--- src/rtl/tlb_pkg.sv ---
// Shared definitions for the set-associative, PCID-tagged TLB.
//   - state_t   : controller states
//   - DEF_*     : default page-offset and PCID widths
//   - idx_w / tag_w / way_w : derived field widths
// Entry field layout (stored as parallel arrays in the top level):
//   {valid, tag[TAG_W], pcid[PCID_W], ppn[PA_W-OFF_W]}
//   vpn = va[VA_W-1:OFF_W], set index = vpn[IDX_W-1:0], tag = vpn[VPN_W-1:IDX_W]
package tlb_pkg;

    localparam int DEF_OFF_W  = 12;
    localparam int DEF_PCID_W = 12;

    typedef enum logic [1:0] {
        S_IDLE   = 2'd0,
        S_LOOKUP = 2'd1,
        S_WALK   = 2'd2,
        S_FILL   = 2'd3
    } state_t;

    function automatic int idx_w(input int sets);
        return $clog2(sets);
    endfunction

    function automatic int way_w(input int ways);
        return $clog2(ways);
    endfunction

    function automatic int tag_w(input int va_w, input int off_w, input int sets);
        return va_w - off_w - $clog2(sets);
    endfunction

endpackage

--- src/rtl/tlb_sa_walk_if.sv ---
// Bundle of the TLB request/response, walker and flush channels.
//   master : core + page-table walker side (drives requests, walk results, flushes)
//   slave  : TLB side (drives ready, responses, miss pulse, walk requests)
interface tlb_sa_walk_if #(
    parameter int VA_W   = 64,
    parameter int PA_W   = 64,
    parameter int PCID_W = 12,
    parameter int OFF_W  = 12
);
    // lookup request / response
    logic                  req_valid;
    logic                  req_ready;
    logic [VA_W-1:0]       req_va;
    logic [PCID_W-1:0]     req_pcid;
    logic                  resp_valid;
    logic [PA_W-1:0]       resp_addr;
    logic                  resp_hit;
    logic                  miss;
    // page-table walker
    logic                  walk_req_valid;
    logic [VA_W-OFF_W-1:0] walk_req_vpn;
    logic [PCID_W-1:0]     walk_req_pcid;
    logic                  walk_resp_valid;
    logic [PA_W-OFF_W-1:0] walk_resp_ppn;
    // invalidation
    logic                  flush_valid;
    logic                  flush_all;
    logic [PCID_W-1:0]     flush_pcid;
    logic                  flush_ready;

    modport master (
        output req_valid, req_va, req_pcid,
        output walk_resp_valid, walk_resp_ppn,
        output flush_valid, flush_all, flush_pcid,
        input  req_ready, resp_valid, resp_addr, resp_hit, miss,
        input  walk_req_valid, walk_req_vpn, walk_req_pcid, flush_ready
    );

    modport slave (
        input  req_valid, req_va, req_pcid,
        input  walk_resp_valid, walk_resp_ppn,
        input  flush_valid, flush_all, flush_pcid,
        output req_ready, resp_valid, resp_addr, resp_hit, miss,
        output walk_req_valid, walk_req_vpn, walk_req_pcid, flush_ready
    );
endinterface

--- src/rtl/tlb_way_match.sv ---
// Combinational tag/PCID compare across all ways of one set.
// Inputs : per-way valid/tag/pcid/ppn of the selected set, lookup tag and pcid.
// Outputs: hit, hit_way, hit_ppn (lowest matching way wins),
//          first_invalid_way (lowest invalid way), any_invalid.
module tlb_way_match
    import tlb_pkg::*;
#(
    parameter  int WAYS   = 4,
    parameter  int TAG_W  = 49,
    parameter  int PCID_W = 12,
    parameter  int PPN_W  = 52,
    localparam int WAY_W  = way_w(WAYS)
) (
    input  logic [WAYS-1:0]             valid,
    input  logic [WAYS-1:0][TAG_W-1:0]  tag,
    input  logic [WAYS-1:0][PCID_W-1:0] pcid,
    input  logic [WAYS-1:0][PPN_W-1:0]  ppn,
    input  logic [TAG_W-1:0]            lookup_tag,
    input  logic [PCID_W-1:0]           lookup_pcid,
    output logic                        hit,
    output logic [WAY_W-1:0]            hit_way,
    output logic [PPN_W-1:0]            hit_ppn,
    output logic [WAY_W-1:0]            first_invalid_way,
    output logic                        any_invalid
);

    // Scanning from the top way down lets the lowest qualifying way overwrite
    // the result last, giving lowest-way priority for both searches.
    always_comb begin
        // NOTE: every output gets a default before the loop so no path leaves
        // a variable unassigned and no latch is inferred.
        hit               = 1'b0;
        hit_way           = '0;
        hit_ppn           = '0;
        first_invalid_way = '0;
        any_invalid       = 1'b0;
        for (int w = WAYS - 1; w >= 0; w--) begin
            if (valid[w] && tag[w] == lookup_tag && pcid[w] == lookup_pcid) begin
                hit     = 1'b1;
                hit_way = WAY_W'(w);
                hit_ppn = ppn[w];
            end
            if (!valid[w]) begin
                any_invalid       = 1'b1;
                first_invalid_way = WAY_W'(w);
            end
        end
    end

endmodule

--- src/rtl/tlb_sa_walk.sv ---
// Set-associative PCID-tagged TLB with miss-driven page-walk fill,
// round-robin replacement and PCID-selective / global flush.
// Ports:
//   clk, rst : clock (rising edge), asynchronous active-high reset
//   bus      : tlb_sa_walk_if.slave -- lookup request/response, miss pulse,
//              walker request/response, flush request/ready
module tlb_sa_walk
    import tlb_pkg::*;
#(
    parameter int VA_W   = 64,
    parameter int PA_W   = 64,
    parameter int PCID_W = DEF_PCID_W,
    parameter int OFF_W  = DEF_OFF_W,
    parameter int SETS   = 8,
    parameter int WAYS   = 4
) (
    input logic          clk,
    input logic          rst,
    tlb_sa_walk_if.slave bus
);

    localparam int VPN_W = VA_W - OFF_W;
    localparam int PPN_W = PA_W - OFF_W;
    localparam int IDX_W = idx_w(SETS);
    localparam int TAG_W = tag_w(VA_W, OFF_W, SETS);
    localparam int WAY_W = way_w(WAYS);

    state_t state_q, state_d;
    logic   ready_en_q;  // holds ready low for the first cycle after reset

    logic [VA_W-1:0]   va_q;
    logic [PCID_W-1:0] pcid_q;
    logic [PPN_W-1:0]  ppn_q;
    logic              resp_valid_q, resp_hit_q, miss_q;
    logic [PA_W-1:0]   resp_addr_q;

    logic [SETS-1:0][WAYS-1:0]  valid_q;
    logic [SETS-1:0][WAY_W-1:0] rr_q;
    logic [WAYS-1:0][TAG_W-1:0]  tag_mem  [SETS];
    logic [WAYS-1:0][PCID_W-1:0] pcid_mem [SETS];
    logic [WAYS-1:0][PPN_W-1:0]  ppn_mem  [SETS];

    logic [VPN_W-1:0] vpn;
    logic [IDX_W-1:0] set_idx;
    logic [TAG_W-1:0] tag;

    logic             hit, any_invalid;
    logic [WAY_W-1:0] hit_way, first_invalid_way, victim;
    logic [PPN_W-1:0] hit_ppn;
    logic             use_rr;

    logic             flush_ready, req_ready;
    logic             accept, do_flush, capture, fill_en;
    logic             resp_valid_d, resp_hit_d, miss_d;
    logic [PA_W-1:0]  resp_addr_d;

    assign vpn     = va_q[VA_W-1:OFF_W];
    assign set_idx = vpn[IDX_W-1:0];
    assign tag     = vpn[VPN_W-1:IDX_W];

    tlb_way_match #(
        .WAYS   (WAYS),
        .TAG_W  (TAG_W),
        .PCID_W (PCID_W),
        .PPN_W  (PPN_W)
    ) u_match (
        .valid             (valid_q[set_idx]),
        .tag               (tag_mem[set_idx]),
        .pcid              (pcid_mem[set_idx]),
        .ppn               (ppn_mem[set_idx]),
        .lookup_tag        (tag),
        .lookup_pcid       (pcid_q),
        .hit               (hit),
        .hit_way           (hit_way),
        .hit_ppn           (hit_ppn),
        .first_invalid_way (first_invalid_way),
        .any_invalid       (any_invalid)
    );

    // A fill that already matches reuses its own way so a translation is never
    // held twice; otherwise lowest invalid way, then the set's RR pointer.
    always_comb begin
        victim = rr_q[set_idx];
        use_rr = 1'b0;
        if (hit) begin
            victim = hit_way;
        end else if (any_invalid) begin
            victim = first_invalid_way;
        end else begin
            use_rr = 1'b1;
        end
    end

    assign flush_ready = (state_q == S_IDLE) && ready_en_q;
    assign req_ready   = flush_ready && !bus.flush_valid;  // flush wins the cycle

    always_comb begin
        state_d      = state_q;
        accept       = 1'b0;
        do_flush     = 1'b0;
        capture      = 1'b0;
        fill_en      = 1'b0;
        resp_valid_d = 1'b0;
        resp_hit_d   = 1'b0;
        miss_d       = 1'b0;
        resp_addr_d  = '0;
        case (state_q)
            S_IDLE: begin
                if (bus.flush_valid && flush_ready) begin
                    do_flush = 1'b1;
                end else if (bus.req_valid && req_ready) begin
                    accept  = 1'b1;
                    state_d = S_LOOKUP;
                end
            end
            S_LOOKUP: begin
                if (hit) begin
                    resp_valid_d = 1'b1;
                    resp_hit_d   = 1'b1;
                    resp_addr_d  = {hit_ppn, va_q[OFF_W-1:0]};
                    state_d      = S_IDLE;
                end else begin
                    miss_d  = 1'b1;
                    state_d = S_WALK;
                end
            end
            S_WALK: begin
                if (bus.walk_resp_valid) begin
                    capture = 1'b1;
                    state_d = S_FILL;
                end
            end
            S_FILL: begin
                fill_en      = 1'b1;
                resp_valid_d = 1'b1;
                resp_addr_d  = {ppn_q, va_q[OFF_W-1:0]};
                state_d      = S_IDLE;
            end
            default: state_d = S_IDLE;
        endcase
    end

    always_ff @(posedge clk or posedge rst) begin
        if (rst) begin
            state_q    <= S_IDLE;
            ready_en_q <= 1'b0;
        end else begin
            // NOTE: sequential state uses non-blocking assignments so every
            // flop samples pre-edge values regardless of statement order.
            state_q    <= state_d;
            ready_en_q <= 1'b1;
        end
    end

    always_ff @(posedge clk or posedge rst) begin
        if (rst) begin
            va_q         <= '0;
            pcid_q       <= '0;
            ppn_q        <= '0;
            resp_valid_q <= 1'b0;
            resp_hit_q   <= 1'b0;
            resp_addr_q  <= '0;
            miss_q       <= 1'b0;
            valid_q      <= '0;
            rr_q         <= '0;
        end else begin
            resp_valid_q <= resp_valid_d;
            resp_hit_q   <= resp_hit_d;
            resp_addr_q  <= resp_addr_d;
            miss_q       <= miss_d;
            if (accept) begin
                va_q   <= bus.req_va;
                pcid_q <= bus.req_pcid;
            end
            if (capture) begin
                ppn_q <= bus.walk_resp_ppn;
            end
            if (do_flush) begin
                for (int s = 0; s < SETS; s++) begin
                    for (int w = 0; w < WAYS; w++) begin
                        if (bus.flush_all || pcid_mem[s][w] == bus.flush_pcid) begin
                            valid_q[s][w] <= 1'b0;
                        end
                    end
                end
            end
            if (fill_en) begin
                valid_q[set_idx][victim] <= 1'b1;
                if (use_rr) begin
                    rr_q[set_idx] <= rr_q[set_idx] + 1'b1;  // wraps: WAYS is a power of 2
                end
            end
        end
    end

    // NOTE: entry payload arrays carry no reset; the valid bits alone decide
    // whether a way holds anything, which keeps these as plain RAM-style arrays.
    always_ff @(posedge clk) begin
        if (fill_en) begin
            tag_mem[set_idx][victim]  <= tag;
            pcid_mem[set_idx][victim] <= pcid_q;
            ppn_mem[set_idx][victim]  <= ppn_q;
        end
    end

    assign bus.req_ready      = req_ready;
    assign bus.flush_ready    = flush_ready;
    assign bus.resp_valid     = resp_valid_q;
    assign bus.resp_hit       = resp_hit_q;
    assign bus.resp_addr      = resp_addr_q;
    assign bus.miss           = miss_q;
    assign bus.walk_req_valid = (state_q == S_WALK);
    assign bus.walk_req_vpn   = vpn;
    assign bus.walk_req_pcid  = pcid_q;

endmodule

--- src/flat_wrapper.sv ---
// flat-port wrapper written by rule: the top's interface ports become plain ports
module tlb_sa_walk_flat import tlb_pkg::*;
#(
    parameter int VA_W   = 64,
    parameter int PA_W   = 64,
    parameter int PCID_W = DEF_PCID_W,
    parameter int OFF_W  = DEF_OFF_W,
    parameter int SETS   = 8,
    parameter int WAYS   = 4
)
  (clk, rst, bus_req_valid, bus_req_va, bus_req_pcid, bus_walk_resp_valid, bus_walk_resp_ppn, bus_flush_valid, bus_flush_all, bus_flush_pcid, bus_req_ready, bus_resp_valid, bus_resp_addr, bus_resp_hit, bus_miss, bus_walk_req_valid, bus_walk_req_vpn, bus_walk_req_pcid, bus_flush_ready);
  tlb_sa_walk_if #(.VA_W(VA_W), .PA_W(PA_W), .PCID_W(PCID_W), .OFF_W(OFF_W)) bus_i ();
  input logic clk;
  input logic rst;
  input wire logic [$bits(bus_i.req_valid)-1:0] bus_req_valid;
  input wire logic [$bits(bus_i.req_va)-1:0] bus_req_va;
  input wire logic [$bits(bus_i.req_pcid)-1:0] bus_req_pcid;
  input wire logic [$bits(bus_i.walk_resp_valid)-1:0] bus_walk_resp_valid;
  input wire logic [$bits(bus_i.walk_resp_ppn)-1:0] bus_walk_resp_ppn;
  input wire logic [$bits(bus_i.flush_valid)-1:0] bus_flush_valid;
  input wire logic [$bits(bus_i.flush_all)-1:0] bus_flush_all;
  input wire logic [$bits(bus_i.flush_pcid)-1:0] bus_flush_pcid;
  output wire logic [$bits(bus_i.req_ready)-1:0] bus_req_ready;
  output wire logic [$bits(bus_i.resp_valid)-1:0] bus_resp_valid;
  output wire logic [$bits(bus_i.resp_addr)-1:0] bus_resp_addr;
  output wire logic [$bits(bus_i.resp_hit)-1:0] bus_resp_hit;
  output wire logic [$bits(bus_i.miss)-1:0] bus_miss;
  output wire logic [$bits(bus_i.walk_req_valid)-1:0] bus_walk_req_valid;
  output wire logic [$bits(bus_i.walk_req_vpn)-1:0] bus_walk_req_vpn;
  output wire logic [$bits(bus_i.walk_req_pcid)-1:0] bus_walk_req_pcid;
  output wire logic [$bits(bus_i.flush_ready)-1:0] bus_flush_ready;
  assign bus_i.req_valid = bus_req_valid;
  assign bus_i.req_va = bus_req_va;
  assign bus_i.req_pcid = bus_req_pcid;
  assign bus_i.walk_resp_valid = bus_walk_resp_valid;
  assign bus_i.walk_resp_ppn = bus_walk_resp_ppn;
  assign bus_i.flush_valid = bus_flush_valid;
  assign bus_i.flush_all = bus_flush_all;
  assign bus_i.flush_pcid = bus_flush_pcid;
  assign bus_req_ready = bus_i.req_ready;
  assign bus_resp_valid = bus_i.resp_valid;
  assign bus_resp_addr = bus_i.resp_addr;
  assign bus_resp_hit = bus_i.resp_hit;
  assign bus_miss = bus_i.miss;
  assign bus_walk_req_valid = bus_i.walk_req_valid;
  assign bus_walk_req_vpn = bus_i.walk_req_vpn;
  assign bus_walk_req_pcid = bus_i.walk_req_pcid;
  assign bus_flush_ready = bus_i.flush_ready;
  tlb_sa_walk #(.VA_W(VA_W), .PA_W(PA_W), .PCID_W(PCID_W), .OFF_W(OFF_W), .SETS(SETS), .WAYS(WAYS)) u_core (.clk(clk), .rst(rst), .bus(bus_i));
endmodule
--- config.mk ---
export PLATFORM = ihp-sg13g2
export DESIGN_NAME = tlb_sa_walk_flat
export DESIGN_NICKNAME = d
export VERILOG_FILES = /design/src/rtl/tlb_pkg.sv /design/src/rtl/tlb_sa_walk_if.sv /design/src/rtl/tlb_way_match.sv /design/src/rtl/tlb_sa_walk.sv /design/src/flat_wrapper.sv
export SDC_FILE = /design/constraint.sdc
export NUM_CORES = 2
export LEC_CHECK = 0
export BUFFER_PORTS_ARGS = -buffer_cell sg13g2_buf_2
export CAP_MARGIN = 25
export CORE_MARGIN = 20
export CORE_UTILIZATION = 58
export DETAILED_ROUTE_END_ITERATION = 10
export PLACE_DENSITY = 0.83
export SYNTH_ARGS = -nofsm -noshare
export SYNTH_HDL_FRONTEND = slang
export SYNTH_SLANG_ARGS = --single-unit
--- constraint.sdc ---
create_clock -name clk -period 6 [get_ports clk]
set_input_delay 0.6 -clock clk [delete_from_list [all_inputs] [get_ports clk]]
set_output_delay 0.6 -clock clk [all_outputs]
set_load 0.005 [all_outputs]
==> results_dict.tcl <==
set metrics [dict create \
    outcome "finished, violations left" \
    violations "max-fanout violations" \
    first_pass_iters 5 \
    first_iter_violations 11000 \
    cp.required_ns 6.42 \
    cts_tree "built" \
    share_comb_of_total_power_pct 23.1 \
    postCtsSetupBuffers 0 \
    core_area_mm2 0.580 \
    drive_above_1_share_pct 7.28 \
    antenna_found_initial 12 \
    nFillCells 23700 \
    yosys_warnings 1 \
    numCtsBuffers 680 \
    synth.area.top_cells "dfrbpq_1 (56%), mux2_1 (23%), buf_8 (2.8%)" \
    synthTopCellsByCount "mux2_1 (4382), dfrbpq_1 (3862), buf_1 (834), a22oi_1 (816), xnor2_1 (537)" \
    dp_hpwl_mm 651 \
    dp_slack_ns 0.236 \
    cts.sinks 3862 \
    fin_setup_tns_ns 0 \
    overflow 0 \
    tightestPinTransition_ns 1.08 \
    rsz0062_at_grt "false" \
    timing.max_cap.violations 0 \
    yosysTopAreaCellShare_pct 55.9 \
    via_per_inst 6.85 \
    dieArea_mm2 0.647 \
    ys_ff_latch 3862 \
    grt_pass1_vias 131000 \
    peakVddDrop_v 0.00488 \
    skew_ns 0.0257 \
    synth_ff_type "dfrbpq_1" \
    yosysMostFrequentCell "mux2_1" \
    cts_max_level 7 \
    crit_fanout 8 \
    insertion_delay_ns 0.56 \
    relSlewSlack_pct 56.7 \
    die_w_um 804 \
    port_buffers 279 \
    regArea_mm2 0.189 \
    nNetsFinal 19100 \
    hold_path.class "in2reg" \
    placed_area_mm2 0.363 \
    taps 0 \
    fin_crit_sh_pct 96.5 \
    ioPinCount 280 \
    rows 201 \
    cp_cell_sequence "buf_2 -> buf_1 -> nor2b_1 -> buf_4 -> buf_1 -> buf_1 -> a221oi_1 -> o21ai_1 -> xnor2_1 -> nand2_1 -> nor3_1 -> and4_1 -> nand4_1 -> buf_1 -> buf_1 -> inv_4 -> a21o_1 -> and2_1 -> buf_4 -> buf_2 -> mux2_1" \
    crit_top_cell "buf_1" \
    use_metal4_pct 2.55 \
    num_vias 130000 \
    seqPwrFrac_pct 48.6 \
    clkTransAtPathRegs_ns 0.03 \
    end_kind "flip-flop" \
    design_area_mm2 0.396 \
    drv_fanout 6 \
    track_usage_pct 16.7 \
    startpoint_type "flip-flop" \
    grtUsagemetal2_pct 37.4 \
    crit_arrival_ns 6.21 \
    final.setup.worst_slack_ns 0.207 \
    p_switching_mw 23.8 \
    yosysUniqueCellTypes 42 \
    max_stage_delay_ns 0.55 \
    slew_viol_final 0 \
    synth_area_mm2 0.339 \
    critPathSlowestCell "and2_1" \
    cts-root-buf "buf_16" \
    multiInputGateArea_mm2 0.127 \
    postSynthCellCount 13800 \
    clock.fmax_mhz 173 \
    period_needed_ns 5.79 \
    clkPwrFrac_pct 28.4 \
    die-height_um 804 \
    finalSetupViolCount 0 \
    area_growth_pct 16.9 \
    cts_buffer_depth 5 \
    synth_top_area_cell "dfrbpq_1" \
    hold_viol_final 0 \
    critical_path_class "reg2reg" \
    use_metal3_pct 27.5 \
    syn_avg_cell_area_um2 24.6 \
    p_int_mw 66.5 \
    route.detailed.drc 0 \
    powerDensity_mw_per_mm2 228 \
    grt_pass1_wl_mm 1210 \
    wirelength_mm 871 \
    fin_cells 19000 \
    place_inst 18300 \
    p_sw_share_pct 26.4 \
    start_util_pct 58.4 \
    drtAntennaViolNets 0 \
    p_leak_nw 14600 \
    grt_max_degree 17 \
    yosysSeqAreaShare_pct 55.9 \
    grt_busiest_layer "Metal2" \
    avgRoutedWirePerCell_um 45.8 \
    gp_congestion 0.583 \
]
final timing paths:
check / startpoint / endpoint / slack (ns) / cells after the start
min reg2reg: u_core.va_q[5] / u_core.bus.resp_addr[5] / 0.26 / 1
max in group asynchronous: rst / u_core.bus.resp_addr[20] / 4.00 / 6
max: u_core.va_q[14] / u_core.tag_mem[7][41] / 0.21 / 21
min: bus_req_va[50] / u_core.va_q[50] / 0.22 / 3
min in group asynchronous: rst / u_core.valid_q[30] / 0.76 / 2
max reg2reg: u_core.va_q[14] / u_core.tag_mem[7][41] / 0.21 / 21
sequential cells by signal, summed over array words and instances (netlist names):
name	cells
u_core.bus.miss	1
u_core.bus.resp_addr	64
u_core.bus.resp_hit	1
u_core.bus.resp_valid	1
u_core.bus.walk_req_pcid	12
u_core.pcid_mem	384
u_core.ppn_mem	1664
u_core.ppn_q	52
u_core.ready_en_q	1
u_core.rr_q	16
u_core.state_q	2
u_core.tag_mem	1568
u_core.va_q	64
u_core.valid_q	32
layout make-up:
cell class	instances	share of cell area, %
clock buffers	709	8.13
multi-input cells	8286	32.2
clock inverters	1	0.00183
tie cells	3617	6.63
inverters	76	0.106
diodes	8	0.0110
repair buffers	2458	5.13
flip-flops and latches	3862	47.8
metal layers:
| layer | share of wire [%] | vias up | wire [µm] |
|---|---|---|---|
| Metal2 | 45 | 62700 | 395000 |
| Metal3 | 45 | 6922 | 390000 |
| Metal1 | - | 60200 | - |
| Metal5 | 1.1 | - | 9240 |
| Metal4 | 8.8 | 403 | 76300 |
power groups by stage:
stage | sequential [mW] | clock, mW | combinational (mW)
detailed placement | 44.0 | 0 | 20.0
CTS | 43.8 | 25.4 | 20.2
global placement | 43.9 | 0 | 19.8
floorplan | 42.7 | 0 | 13.9
finish | 43.9 | 25.6 | 20.8
global route | 44.1 | 26.4 | 21.7
critical path: cells and delay by family (launching register included):
kind                      cells  cell delay [ns]
AOI/OAI and AO/OA             3             0.53
muxes                         1             0.21
DFF                           1             0.31
xor gates and xnor gates      1             0.36
and+or+nand+nor               6             1.68
buffers and inverters        10             2.52
repair_timing:
| action | CTS | global route |
|---|---|---|
| gates resized for setup | 0 | 1 |
| hold endpoints to repair | 5 | 22 |
| hold buffers | 5 | 22 |
| endpoints found under the setup margin | 0 | 40 |
cell families (layout without fill, tap and decap cells):
family          count (synthesis)  after routing  synth area share [%]
buf+inv                      1645           3244                  6.53
flops                        3862           3862                  55.9
compound gates               1564           1564                  5.12
xor+xnor                      582            582                  2.49
simple gates                 1574           1574                  4.44
mux                          4566           4566                  25.5
other cells                     1           3625               0.00214
cells in the final DEF (no fill, tap or decap), drive strengths merged:
cell,synthesis,final
nand2,240,240
nor2,194,194
o21ai,236,236
a21o,89,89
or2,27,27
buf,1569,3140
and3,26,26
and4,32,32
dlygate4sd3,0,27
xor2,45,45
mux2,4382,4382
a221oi,255,255
xnor2,537,537
or4,15,15
a21oi,168,168
nand2b,135,135
mux4,184,184
tiehi,1,3617
nand4,279,279
or3,10,10
inv,76,77
nand3b,72,72
nor2b,110,110
nor3,74,74
nor4,74,74
antennanp,0,8
dfrbpq,3862,3862
a22oi,816,816
nand3,139,139
and2,147,147
metrics by stage:
stage	hold slack, ns	util, %	total power [mW]
after floorplan	0.254	-	56.6
after global placement	0.257	62.6	63.6
after detailed placement	0.262	62.6	64.0
after CTS	0.00139	68.1	89.4
after global routing	0.000302	68.2	92.3
final	0.215	68.2	90.3
(Power assumes the default switching activity.)
